[config.mk]
export PLATFORM = asap7
export DESIGN_NAME = fifo_read_ctrl
export DESIGN_NICKNAME = d
export VERILOG_FILES = /design/src/rtl/fifo_rd_pkg.sv /design/src/rtl/fifo_rd_skid.sv /design/src/rtl/fifo_read_ctrl.sv
export SDC_FILE = /design/constraint.sdc
export NUM_CORES = 1
export LEC_CHECK = 0
export BUFFER_PORTS_ARGS = -buffer_cell BUFx4_ASAP7_75t_R
export CAP_MARGIN = 25
export CORE_UTILIZATION = 45
export CORNER = TC
export CTS_BUF_LIST = BUFx16f_ASAP7_75t_R
export DETAILED_ROUTE_END_ITERATION = 8
export GPL_TIMING_DRIVEN = 0
export HOLD_SLACK_MARGIN = 8.0
export PLACE_DENSITY = 0.75
export SLEW_MARGIN = 10
export SYNTH_ARGS = -nofsm -noshare
export SYNTH_HDL_FRONTEND = slang
export SYNTH_HIERARCHICAL = 1
export SYNTH_MINIMUM_KEEP_SIZE = 0
export SYNTH_SLANG_ARGS = --single-unit
[constraint.sdc]
# times in ps, capacitances in fF
create_clock -name rd_clk -period 225 [get_ports rd_clk]
set_input_delay 11.25 -clock rd_clk [delete_from_list [all_inputs] [get_ports rd_clk]]
set_output_delay 11.25 -clock rd_clk [all_outputs]
set_load 10 [all_outputs]
[src/rtl/fifo_rd_pkg.sv]
// -----------------------------------------------------------------------------
// fifo_rd_pkg
// Shared definitions for the async-FIFO read-side consumer.
//   - rd_state_t : FSM state encoding (IDLE / RUN / STOP, 2 bits)
//   - BUF_DEPTH  : depth of the output skid buffer
//   - issue_room : occupancy credit test used by the read-issue logic
// -----------------------------------------------------------------------------
package fifo_rd_pkg;

  localparam int BUF_DEPTH = 2;

  typedef enum logic [1:0] {
    IDLE = 2'd0,
    RUN  = 2'd1,
    STOP = 2'd2
  } rd_state_t;

  // True when one more word may be requested: buffered words plus the word
  // already in flight, minus the word leaving this cycle, must stay below the
  // buffer depth. The pop credit is what allows one read per cycle under a
  // steady m_ready. pop is only ever asserted with occ >= 1, so the
  // subtraction cannot underflow.
  function automatic logic issue_room(input logic [1:0] occ,
                                      input logic       inflight,
                                      input logic       pop);
    logic [2:0] pending;
    pending = {1'b0, occ} + {2'b00, inflight} - {2'b00, pop};
    return pending < 3'(BUF_DEPTH);
  endfunction

endpackage

[src/rtl/fifo_rd_skid.sv]
// -----------------------------------------------------------------------------
// fifo_rd_skid
// Two-entry in-order buffer between the FIFO read port and the output stream.
// Ports:
//   clk, reset      : clock, synchronous active-high reset
//   wr_en, wr_data  : capture a word at the tail
//   pop             : remove the head word
//   occ             : number of stored words (0..2)
//   head_data       : oldest stored word (held while not popped)
// The caller guarantees wr_en is never asserted when occ==2 without a pop.
// -----------------------------------------------------------------------------
module fifo_rd_skid
  import fifo_rd_pkg::*;
#(
  parameter int DATA_WIDTH = 8
) (
  input  logic                  clk,
  input  logic                  reset,
  input  logic                  wr_en,
  input  logic [DATA_WIDTH-1:0] wr_data,
  input  logic                  pop,
  output logic [1:0]            occ,
  output logic [DATA_WIDTH-1:0] head_data
);

  logic [DATA_WIDTH-1:0] mem [BUF_DEPTH];
  // 1-bit pointers wrap naturally modulo 2.
  logic                  head;
  logic                  tail;

  always_ff @(posedge clk) begin
    if (reset) begin
      for (int i = 0; i < BUF_DEPTH; i++) begin
        mem[i] <= '0;
      end
      head <= 1'b0;
      tail <= 1'b0;
      occ  <= 2'd0;
    end else begin
      if (wr_en) begin
        mem[tail] <= wr_data;
        tail      <= ~tail;
      end
      if (pop) begin
        head <= ~head;
      end
      // Simultaneous capture and pop leaves the occupancy unchanged.
      case ({wr_en, pop})
        2'b10:   occ <= occ + 2'd1;
        2'b01:   occ <= occ - 2'd1;
        default: occ <= occ;
      endcase
    end
  end

  assign head_data = mem[head];

endmodule

[src/rtl/fifo_read_ctrl.sv]
// -----------------------------------------------------------------------------
// fifo_read_ctrl
// Read-side consumer for async_FIFO, entirely in the rd_clk domain. Issues
// pops from the FIFO empty flag, absorbs the one-cycle read-data latency and
// presents the words in order on a valid/ready stream.
//
// Ports:
//   rd_clk, reset   : clock, synchronous active-high reset
//   enable          : permit new FIFO reads
//   fifo_empty      : FIFO empty flag
//   fifo_rd_data    : FIFO read data, valid the cycle after fifo_rd_en
//   fifo_rd_en      : pop request to the FIFO (combinational)
//   m_valid/m_ready/m_data : output stream
//   idle            : FSM is in IDLE
//   rd_word_cnt     : accepted-transfer count (statistics build only)
//   stall_cnt       : back-pressure cycle count (statistics build only)
//
// Handshake: a word transfers on every rising edge where m_valid & m_ready;
// once m_valid is high, m_valid and m_data stay unchanged until that transfer.
//
// Build option: define FIFO_RD_STATS_EN to build the saturating statistics
// counters; otherwise rd_word_cnt and stall_cnt are tied to zero.
// -----------------------------------------------------------------------------
module fifo_read_ctrl
  import fifo_rd_pkg::*;
#(
  parameter int DATA_WIDTH = 8,
  parameter int CNT_WIDTH  = 16
) (
  input  logic                  rd_clk,
  input  logic                  reset,
  input  logic                  enable,
  input  logic                  fifo_empty,
  input  logic [DATA_WIDTH-1:0] fifo_rd_data,
  output logic                  fifo_rd_en,
  output logic                  m_valid,
  input  logic                  m_ready,
  output logic [DATA_WIDTH-1:0] m_data,
  output logic                  idle,
  output logic [CNT_WIDTH-1:0]  rd_word_cnt,
  output logic [CNT_WIDTH-1:0]  stall_cnt
);

  rd_state_t  state_q;
  rd_state_t  state_d;
  logic       inflight_q;
  logic [1:0] occ;
  logic       pop;

  assign m_valid = (occ != 2'd0);
  assign pop     = m_valid & m_ready;
  assign idle    = (state_q == IDLE);

  // The word requested last cycle is on fifo_rd_data now; capture it.
  fifo_rd_skid #(
    .DATA_WIDTH (DATA_WIDTH)
  ) u_skid (
    .clk       (rd_clk),
    .reset     (reset),
    .wr_en     (inflight_q),
    .wr_data   (fifo_rd_data),
    .pop       (pop),
    .occ       (occ),
    .head_data (m_data)
  );

  always_ff @(posedge rd_clk) begin
    if (reset) begin
      state_q    <= IDLE;
      inflight_q <= 1'b0;
    end else begin
      state_q    <= state_d;
      inflight_q <= fifo_rd_en;
    end
  end

  always_comb begin
    state_d    = state_q;
    fifo_rd_en = 1'b0;
    case (state_q)
      IDLE: begin
        if (enable) state_d = RUN;
      end
      RUN: begin
        fifo_rd_en = enable & ~fifo_empty & issue_room(occ, inflight_q, pop);
        if (!enable) state_d = STOP;
      end
      STOP: begin
        // Let the in-flight word land and the buffer drain before IDLE.
        if (enable)                              state_d = RUN;
        else if (!inflight_q && occ == 2'd0)     state_d = IDLE;
      end
      default: state_d = IDLE;
    endcase
  end

`ifdef FIFO_RD_STATS_EN
  always_ff @(posedge rd_clk) begin
    if (reset) begin
      rd_word_cnt <= '0;
      stall_cnt   <= '0;
    end else begin
      if (pop && !(&rd_word_cnt)) begin
        rd_word_cnt <= rd_word_cnt + 1'b1;
      end
      if (m_valid && !m_ready && !(&stall_cnt)) begin
        stall_cnt <= stall_cnt + 1'b1;
      end
    end
  end
`else
  assign rd_word_cnt = '0;
  assign stall_cnt   = '0;
`endif

endmodule

After elaboration in Yosys (flattened, before gate mapping)
Memories as Yosys holds them, arrays and structs flattened. A register that Yosys moved wholly into a read port is not among the register bits.
Cells that the tools add are included.
- register bits after elaboration: 7
- bits in writable memories: 16
- output and inout bits: 43
- logic and storage cells: 49
- memories kept: 1
- memories (name ; depth ; width ; read ports ; clocked after Yosys merged registers in ; wr ports ; RTL line ; RTL):
    u_skid.mem ; 2 ; 8 ; 1 ; 1 ; 2 ; fifo_rd_skid.sv:26 ; logic [DATA_WIDTH-1:0] mem [BUF_DEPTH];
- add/sub/neg operators: 4
- order comparisons: 1
- equal/unequal tests: 7
- muxes and demuxes: 17
- bitwise operators: 6
- reduce and logical (&&, ||, !) cells: 8
- operator list (operator ; number):
    two-way mux 1 bit ; 10
    two-way mux 2 bit ; 4
    two-way mux 8 bit ; 1
    OR reduction 8 bit ; 1
    one-hot mux 2 bit (3 select lines) ; 1
    == test 2 x 1 -> 1 bit (second input constant) ; 2
    == test 2 bit (second input constant) ; 2
    logical NOT 2 bit ; 2
    inequality test 2 bit (second input constant) ; 2
    one-hot mux 2 bit (2 select lines) ; 1
    nonzero test 2 bit ; 2
    adder 2 x 1 -> 3 bit ; 1
    AND 1 bit ; 3
    < comparator 3 x 2 -> 1 bit (second input constant) ; 1
    inequality test 3 bit (second input constant) ; 1
    inverter 1 bit ; 3
    AND reduction 3 bit ; 1
    subtractor 3 x 1 -> 3 bit ; 1
    adder 2 x 1 -> 2 bit (second input constant) ; 1
    subtractor 2 x 1 -> 2 bit (second input constant) ; 1
    logical AND 1 bit ; 1
    logical NOT 1 bit ; 1

Depth between registers and ports, before layout
Gate-level depths: netlist of the first run.
- depth in word-level cells: 6
- depth in mapped cells: 8
- depth with buffers taken out: 7

Cells and area by module
The synthesis of the first run kept the hierarchy.
- by module, submodules not included (module ; times used ; cells an instance ; area each (um^2) ; seq. area each (um^2)):
    fifo_rd_skid ; 1 ; 105 ; 13.851 ; 6.124
    fifo_read_ctrl ; 1 ; 56 ; 4.986 ; 0.875

Worst setup path before layout of the first run
Ideal clock, no wire load.
- path kind: register -> register
- start point: register u_skid.occ[0]
- end point: register u_skid.occ[0]
- arrival: 227.7 ps
- data required time: 207.9 ps
- path slack: -19.8 ps
- cell stages (with the launch flop): 8
- path buffers: 1
- cells stage by stage: DFFHQNx1 -> INVx2 -> OR2x2 -> BUFx6f -> AND2x2 -> XNOR2x2 -> XNOR2x2 -> AND2x2
- longest elaborated chain between the ends: 4
- elaborated cells on any way between the ends: 8
- RTL lines (element ; RTL line ; RTL):
    from (decl) ; fifo_rd_skid.sv:22 ; output logic [1:0] occ,
    from (signal assigned) ; fifo_rd_skid.sv:49 ; 2'b10: occ <= occ + 2'd1;
    from (signal assigned) ; fifo_rd_skid.sv:50 ; 2'b01: occ <= occ - 2'd1;
    nonzero test 2 bit (*) ; fifo_read_ctrl.sv:50 ; assign m_valid = (occ != 2'd0);
    net m_valid ; fifo_read_ctrl.sv:36 ; output logic m_valid,
    AND 1 bit (*) ; fifo_read_ctrl.sv:51 ; assign pop = m_valid & m_ready;
    net pop ; fifo_read_ctrl.sv:48 ; logic pop;
    == test 2 x 1 -> 1 bit / == test 2 bit (equally long branches) ; fifo_rd_skid.sv:48 ; case ({wr_en, pop})
    one-hot mux 2 bit (2 select lines) / nonzero test 2 bit (equally long branches) ; - ;
The timed path passes the listed nets; every way through them passes the cells marked *.
A chain may end at the register's enable or synchronous reset.

Worst setup path after layout of the first run
- start point: register u_skid.occ[0]
- end point: output fifo_rd_en
- longest elaborated chain between the ends: 6
- elaborated cells on any way between the ends: 7
- RTL lines (element ; RTL line ; RTL):
    branches (longest 2 deep; another with adder 2 x 1 -> 3 bit) ; - ;
    subtractor 3 x 1 -> 3 bit (*) ; fifo_rd_pkg.sv:27 ; pending = {1'b0, occ} + {2'b00, inflight} - {2'b00, pop};
    < comparator 3 x 2 -> 1 bit (*) ; fifo_rd_pkg.sv:28 ; return pending < 3'(BUF_DEPTH);
    AND 1 bit (*) ; fifo_read_ctrl.sv:85 ; fifo_rd_en = enable & ~fifo_empty & issue_room(occ, inflight_q, pop);
    two-way mux 1 bit (*) ; fifo_read_ctrl.sv:80 ; case (state_q)
    to (decl) ; fifo_read_ctrl.sv:35 ; output logic fifo_rd_en,
Mark *: on every way between the ends.

==> flow_summary.toml, run 1 <==
[clock_network]
cts-buffers-inserted = 3
clkLatencyLatePin_ps = 37
cts.sinks = 24
cts_tree = "done"
cts_buffer_depth = 2
root_buffer = "BUFx16f"
clk_pin_slew_ps = 11
htreeDepth = 1

[synthesis]
yosys-top-cells-count = "35 x BUFx2, 24 x DFFHQNx1, 19 x NAND2x1, 18 x INVx1, 18 x OA211x2"
synth_top_area_frac = 0.372
synthAdderAreaFrac = 0
syn_inst = 161
synth_compound_area_frac = 0.217
synth_seq_cells = 24
synth-xor-area-share = 0.0255
ys_top_cells_by_area = "DFFHQNx1 37%, BUFx2 14%, OA211x2 11%"
synth_comb_area_leader = "compound AO/OA/AOI/OAI gates"
synth-simple-area-share = 0.172
synth.most_common_cell = "BUFx2"
syn_avg_cell_area_um2 = 0.117
ys_seq_area_frac = 0.372
yosys.area.top_type = "DFFHQNx1"
synth_area_um2 = 18.8
synth_flop_cell = "DFFHQNx1"
synth_warnings = 33
synth_cell_types = 23
async_flop_share = 0

[global_route]
use_m3 = 0.110
busiest_layer = "M3"
grt_usage = 0.0577
grt_pass1_vias = 1310
grt_max_degree = 17
grt_pass1_wl_um = 517
gr-total-overflow = 0
grtUsagem4 = 0.0330
m2_usage = 0.106

[place]
dp_hpwl_um = 257
pre_cts_ws_ps = -8.87
port_buffers = 23
gp_congestion = 0.488
dp.cells = 261

[floorplanning]
die_h_um = 8.47
initial_core_util = 0.472
die_x_um = 8.47
core_um2 = 39.9
dieArea_um2 = 71.7
pin_count = 56
placementRows = 23

[final_layout]
drive_gt1_frac = 0.509
num-nets-final = 236
fillers = 231
stdcell_count = 268
diodes = 0
final_util = 0.631
register_area_um2 = 7.00
multi_input_comb_area_um2 = 7.87
area_growth_pct = 33.6

[power_and_ir_drop]
switching_share = 0.366
total_power_w = 0.000498
p_leak_nw = 27.0
p_clk_frac = 0.280
p_switching_w = 0.000182
ir_drop_uv = 8250
power_density_mw_per_mm2 = 19800
p_seq_frac = 0.292
internal_power_w = 0.000316
p_comb_frac = 0.428

[critical_path]
cp_max_fo = 4
crit_type = "reg2out"
max_stage_delay_ps = 57
cp_top_family = "flip-flops"
cp.required_ps = 214
cp_num_buf_inv = 2
crit_top_cell = "OA21x2"
crit_chain = "INVx2 > OA21x2 > OA21x2 > NOR2x1 > BUFx4"
slowest_stage = "DFFHQNx1"
critPathArrivalTime_ps = 206
start_kind = "flop"
end_kind = "primary output"

[sta]
worst_slew_pin_slew_ps = 63.3
clock_skew_ps = 1.54
final-hold-violation-count = 0
relSlewSlack = 0.802
post-route-min-period_ps = 217
timing.final.ws_setup_ps = 7.56
period_share = 0.966
setup-violations-final = 0
rsz0062_at_grt = "no"
fmax_ghz = 4.60
finalMaxSlewViolations = 0

[detailed_routing]
wl_per_cell_um = 1.18
ant_nets = 0
finalWirelength_um = 316
via_count = 1302
viasPerCell = 4.86
drt_pass1_iterations = 2
route.detailed.drc = 0
drtIter0Drc = 23

[run_status]
status = "finished clean"

[job]
max_cap_viol_count = 0

[worst_hold_path]
hp-class = "in2reg"
[area by class of cell]
type                            count  share of cell area
Buffer                             37               0.114
Clock buffer                        3              0.0382
Clock inverter                      1             0.00232
Inverter                           20              0.0365
Multi-Input combinational cell     77               0.313
Sequential cell                    24               0.278
Tap cell                           46              0.0533
Tie cell                           32              0.0556
Timing Repair Buffer               28               0.110
[timing repair]
action,CTS,global route
pin swaps,2,0
gates resized for setup,1,0
hold buffers,2,0
setup buffers,2,1
setup endpoints to repair,10,1
cloned,0,0
endpoints found under the hold margin,2,0
[path summary, 6_finish.rpt]
check | from | endpoint | slack, ps | cells past startpoint
setup / recovery | u_skid/occ[0]$_SDFFE_PP0P_ | fifo_rd_en | 8 | 5
hold / removal | reset | inflight_q$_SDFF_PP0_ | 9 | 3
setup reg to reg | u_skid/occ[1]$_SDFFE_PP0P_ | u_skid/occ[0]$_SDFFE_PP0P_ | 11 | 6
hold reg to reg | u_skid/tail$_SDFFE_PP0P_ | u_skid/tail$_SDFFE_PP0P_ | 81 | 2
[power by group through the flow]
stage / logic, W / registers [W] / clock network, W
2_1_floorplan: 0.000180 / 0.000148 / 0
3_3_place_gp: 0.000217 / 0.000148 / 0
3_5_place_dp: 0.000217 / 0.000149 / 0
4_1_cts: 0.000214 / 0.000145 / 0.000141
5_1_grt: 0.000220 / 0.000145 / 0.000143
6_report: 0.000213 / 0.000145 / 0.000139
[cell usage in the layout (no fill, tap or decap), types with 2 or more instances in the layout]
| master | Yosys | layout |
|---|---|---|
| OA21x2 | 10 | 10 |
| BUFx6f | 3 | 2 |
| BUFx16f | 0 | 3 |
| INVx2 | 2 | 4 |
| BUFx2 | 35 | 36 |
| TIELOx1 | 1 | 32 |
| OA211x2 | 18 | 18 |
| BUFx4 | 0 | 23 |
| DFFHQNx1 | 24 | 24 |
| OR3x1 | 2 | 2 |
| AO21x1 | 10 | 10 |
| INVx1 | 18 | 17 |
| AND2x2 | 6 | 5 |
| BUFx3 | 1 | 4 |
| NAND2x1 | 19 | 19 |
| XNOR2x2 | 3 | 3 |
[registers in the layout, summed over array words and instances, names as in the netlist, named ones only]
register     flops
u_skid/tail      1
u_skid/mem      16
u_skid/head      1
state_q          2
inflight_q       1
u_skid/occ       2
[metrics by stage]
step	TNS, ps	hold slack, ps	area (um2)
final	0	9.36	25.2
after floorplan	-19.6	8.12	20.3
after global placement	-10.7	33.2	23.9
after CTS	0	8.60	25.1
after detailed placement	-13.1	33.5	23.9
after global routing	0	10.3	25.2
[tightest hold or removal path, cell delays in order]
cell and delay (ps):
BUFx2 13, BUFx4 23, NOR3x1 10
[cell families after synthesis]
kind of cell | after synthesis
buffers and inverters | 59
AOI/OAI and AO/OA | 39
and+or+nand+nor | 35
DFF | 24
xor gates and xnor gates | 3
other | 1
[per-layer routing]
layer  wire, um  up-vias
M1            -      578
M2          109      610
M3          138       79
M4           37       35
M5           31        0
M6            0        0
M7            0        -
No activity file was read; power rests on OpenSTA's default activity.
==> inputs of run 2 (changes only) <==
--- a/config.mk
+++ b/config.mk
@@ -5,18 +5,20 @@
 export SDC_FILE = /design/constraint.sdc
 export NUM_CORES = 1
 export LEC_CHECK = 0
+export ABC_AREA = 1
 export BUFFER_PORTS_ARGS = -buffer_cell BUFx4_ASAP7_75t_R
 export CAP_MARGIN = 25
-export CORE_UTILIZATION = 45
+export CORE_UTILIZATION = 46
 export CORNER = TC
 export CTS_BUF_LIST = BUFx16f_ASAP7_75t_R
 export DETAILED_ROUTE_END_ITERATION = 8
 export GPL_TIMING_DRIVEN = 0
 export HOLD_SLACK_MARGIN = 8.0
-export PLACE_DENSITY = 0.75
+export PLACE_DENSITY = 0.76
 export SLEW_MARGIN = 10
 export SYNTH_ARGS = -nofsm -noshare
 export SYNTH_HDL_FRONTEND = slang
 export SYNTH_HIERARCHICAL = 1
 export SYNTH_MINIMUM_KEEP_SIZE = 0
 export SYNTH_SLANG_ARGS = --single-unit
+export TNS_END_PERCENT = 1
==> flow_summary.toml, run 2 <==
[worst_hold_path]
hp-class = "in2reg"
min_from = "enable"
hold_depth = 3
hold_end = "state_q[1]$_SDFFE_PP0P_"

[final_layout]
regMostFlops = "u_skid/mem"
area_growth_pct = 35.6
mostFrequentLayoutCell = "BUFx2"
stdcell_count = 277
drive_gt1_frac = 0.511
diodes = 0
largest_register_ffs = 16
register_area_um2 = 7.03
final_cell_mix = "41 x BUFx2, 32 x TIELOx1, 22 x DFFHQNx1, 22 x BUFx4, 20 x INVx1"
multi_input_comb_area_um2 = 8.95
fillers = 242
top_regs = "u_skid/mem x16, state_q x2, u_skid/occ x2"
num-nets-final = 244

[power_and_ir_drop]
p_leak_nw = 27.5
ir_drop_uv = 4510
p_switching_w = 0.000193
internal_power_w = 0.000318
p_clk_frac = 0.265
switching_share = 0.377
p_seq_frac = 0.307
power_density_mw_per_mm2 = 18800
p_comb_frac = 0.427

[critical_path]
reg2reg_to = "u_skid/occ[1]$_SDFFE_PP0P_"
start_kind = "flop"
cp.required_ps = 249
r2r_slack_ps = 9
crit_type = "reg2reg"
ff2ff_path_depth = 8
end_kind = "flop"
critPathArrivalTime_ps = 240
cp_max_fo = 5
r2r_start = "u_skid/occ[0]$_SDFFE_PP0P_"

[clock_network]
htreeDepth = 1
cts_buffer_depth = 2
root_buffer = "BUFx16f"
clk_pin_slew_ps = 10
clkLatencyLatePin_ps = 36
cts_tree = "done"
cts.sinks = 24
cts-buffers-inserted = 3

[detailed_routing]
wl_per_cell_um = 1.12
route.detailed.drc = 0
ant_nets = 0
via_count = 1308
viasPerCell = 4.72
finalWirelength_um = 311
drtIter0Drc = 23
drt_pass1_iterations = 2

[floorplanning]
initial_core_util = 0.473
placementRows = 24
dieArea_um2 = 73.9
die_h_um = 8.60
pin_count = 56
core_um2 = 42.3
die_x_um = 8.60

[global_route]
gr-total-overflow = 0
busiest_layer = "M3"
grt_pass1_vias = 1401
grt_pass1_wl_um = 565
grtUsagem4 = 0.0269
use_m3 = 0.122
grt_usage = 0.0579
m2_usage = 0.107
grt_max_degree = 13

[sta]
rsz0062_at_grt = "yes"
finalMaxSlewViolations = 0
post-route-min-period_ps = 216
clock_skew_ps = 1.25
setup-violations-final = 0
worst_slew_pin_slew_ps = 44.2
relSlewSlack = 0.862
fmax_ghz = 4.64
period_share = 0.959
fin_setup_tns_ps = 0
final-hold-violation-count = 0

[synthesis]
yosys-top-cells-count = "32 x BUFx2, 24 x DFFHQNx1, 22 x INVx1, 16 x AO22x2, 11 x NOR2x1"
ys_seq_area_frac = 0.349
syn_avg_cell_area_um2 = 0.125
ys_top_cells_by_area = "DFFHQNx1 35%, AO22x2 12%, BUFx2 12%"
synth_flop_cell = "DFFHQNx1"
synth_area_um2 = 20.0
async_flop_share = 0
yosys.area.top_type = "DFFHQNx1"
synth_warnings = 33
synth_cell_types = 28
synth_top_area_frac = 0.349
syn_inst = 160
synth_seq_cells = 24
synth.most_common_cell = "BUFx2"

[place]
dp_hpwl_um = 254
port_buffers = 23
gp_congestion = 0.485
dp.cells = 262

[job]
max_cap_viol_count = 0

[run_status]
status = "finished clean"
[run 2: changes by cell type in the layout (fill, tap and decap cells not counted), sizes merged, moves of 2 or more]
cell / delta
XOR2: +2
BUF: +4
AO21: -2
NAND3: +2
AND2: -3
XNOR2: -3
AO22: +16
NOR2: +14
OAI21: +6
AOI21: +6
OA211: -18
INV: +9
OA21: -7
NAND2: -16
[run 2: final cells by class]
class                           count  area share
Buffer                             33      0.0913
Multi-Input combinational cell     71       0.330
Inverter                           30      0.0569
Timing Repair Buffer               36       0.125
Tie cell                           32      0.0515
Tap cell                           48      0.0515
Clock buffer                        3      0.0354
Sequential cell                    24       0.259
[run 2: how the worst max path moves through the flow]
stage / depth (start not counted) / endpoint / from
final: 8 / u_skid/occ[1]$_SDFFE_PP0P_ / u_skid/occ[0]$_SDFFE_PP0P_
after global routing: 8 / u_skid/occ[1]$_SDFFE_PP0P_ / u_skid/occ[0]$_SDFFE_PP0P_
after CTS: 6 / fifo_rd_en / u_skid/occ[0]$_SDFFE_PP0P_
after detailed placement: 8 / u_skid/occ[1]$_SDFFE_PP0P_ / u_skid/occ[0]$_SDFFE_PP0P_
after global placement: 8 / u_skid/occ[1]$_SDFFE_PP0P_ / u_skid/occ[0]$_SDFFE_PP0P_
after floorplan: 8 / u_skid/occ[1]$_SDFFE_PP0P_ / u_skid/occ[0]$_SDFFE_PP0P_
[run 2: stage by stage]
step	util	total power (W)	setup WS (ps)	hold WS [ps]	area (um2)
5_1_grt	0.642	0.000525	-1.03	11.9	27.2
3_3_place_gp	0.596	0.000367	-8.34	38.7	25.2
2_1_floorplan	-	0.000342	1.31	5.96	21.5
4_1_cts	0.643	0.000516	1.17	11.4	27.2
6_report	0.642	0.000511	9.30	11.9	27.2
3_5_place_dp	0.596	0.000368	-9.64	39.0	25.2
[run 2: logic make-up (layout without fill, tap and decap cells)]
| family | count (synthesis) | count (layout) | synth area share |
|---|---|---|---|
| AND/OR/NAND/NOR | 29 | 29 | 0.186 |
| XOR/XNOR | 2 | 2 | 0.0167 |
| buffers and inverters | 64 | 102 | 0.205 |
| AO/OA/AOI/OAI | 40 | 40 | 0.241 |
| flip-flops | 24 | 24 | 0.349 |
| other | 1 | 32 | 0.00218 |
[run 2: what timing repair did]
| item | CTS | global route |
|---|---|---|
| endpoints found under the setup margin | 2 | 3 |
| pin swaps | 0 | 1 |
| setup buffers | 4 | 0 |
| hold endpoints to repair | 20 | 0 |
| hold buffers | 9 | 0 |
| resized for setup | 2 | 3 |
[run 2: routing by layer]
layer	up-vias	wire, um
M2	620	113
M3	71	148
M4	36	28
M7	-	0
M5	0	20
M6	0	0
M1	581	-
[run 2: power groups by stage]
stage          combinational (W)  sequential [W]  clock (W)
2_1_floorplan           0.000180        0.000162          0
3_3_place_gp            0.000204        0.000163          0
3_5_place_dp            0.000205        0.000163          0
4_1_cts                 0.000222        0.000157   0.000136
5_1_grt                 0.000227        0.000158   0.000140
6_report                0.000218        0.000157   0.000136
[run 2: worst max-delay path, cell delays in order (launching register included)]
cell and delay (ps):
DFFHQNx1 56, INVx2 26, NOR2x2 23, NOR2x2 21, INVx3 14, OAI21x1 19
NAND2x2 13, AND2x4 21, NOR2x2 9
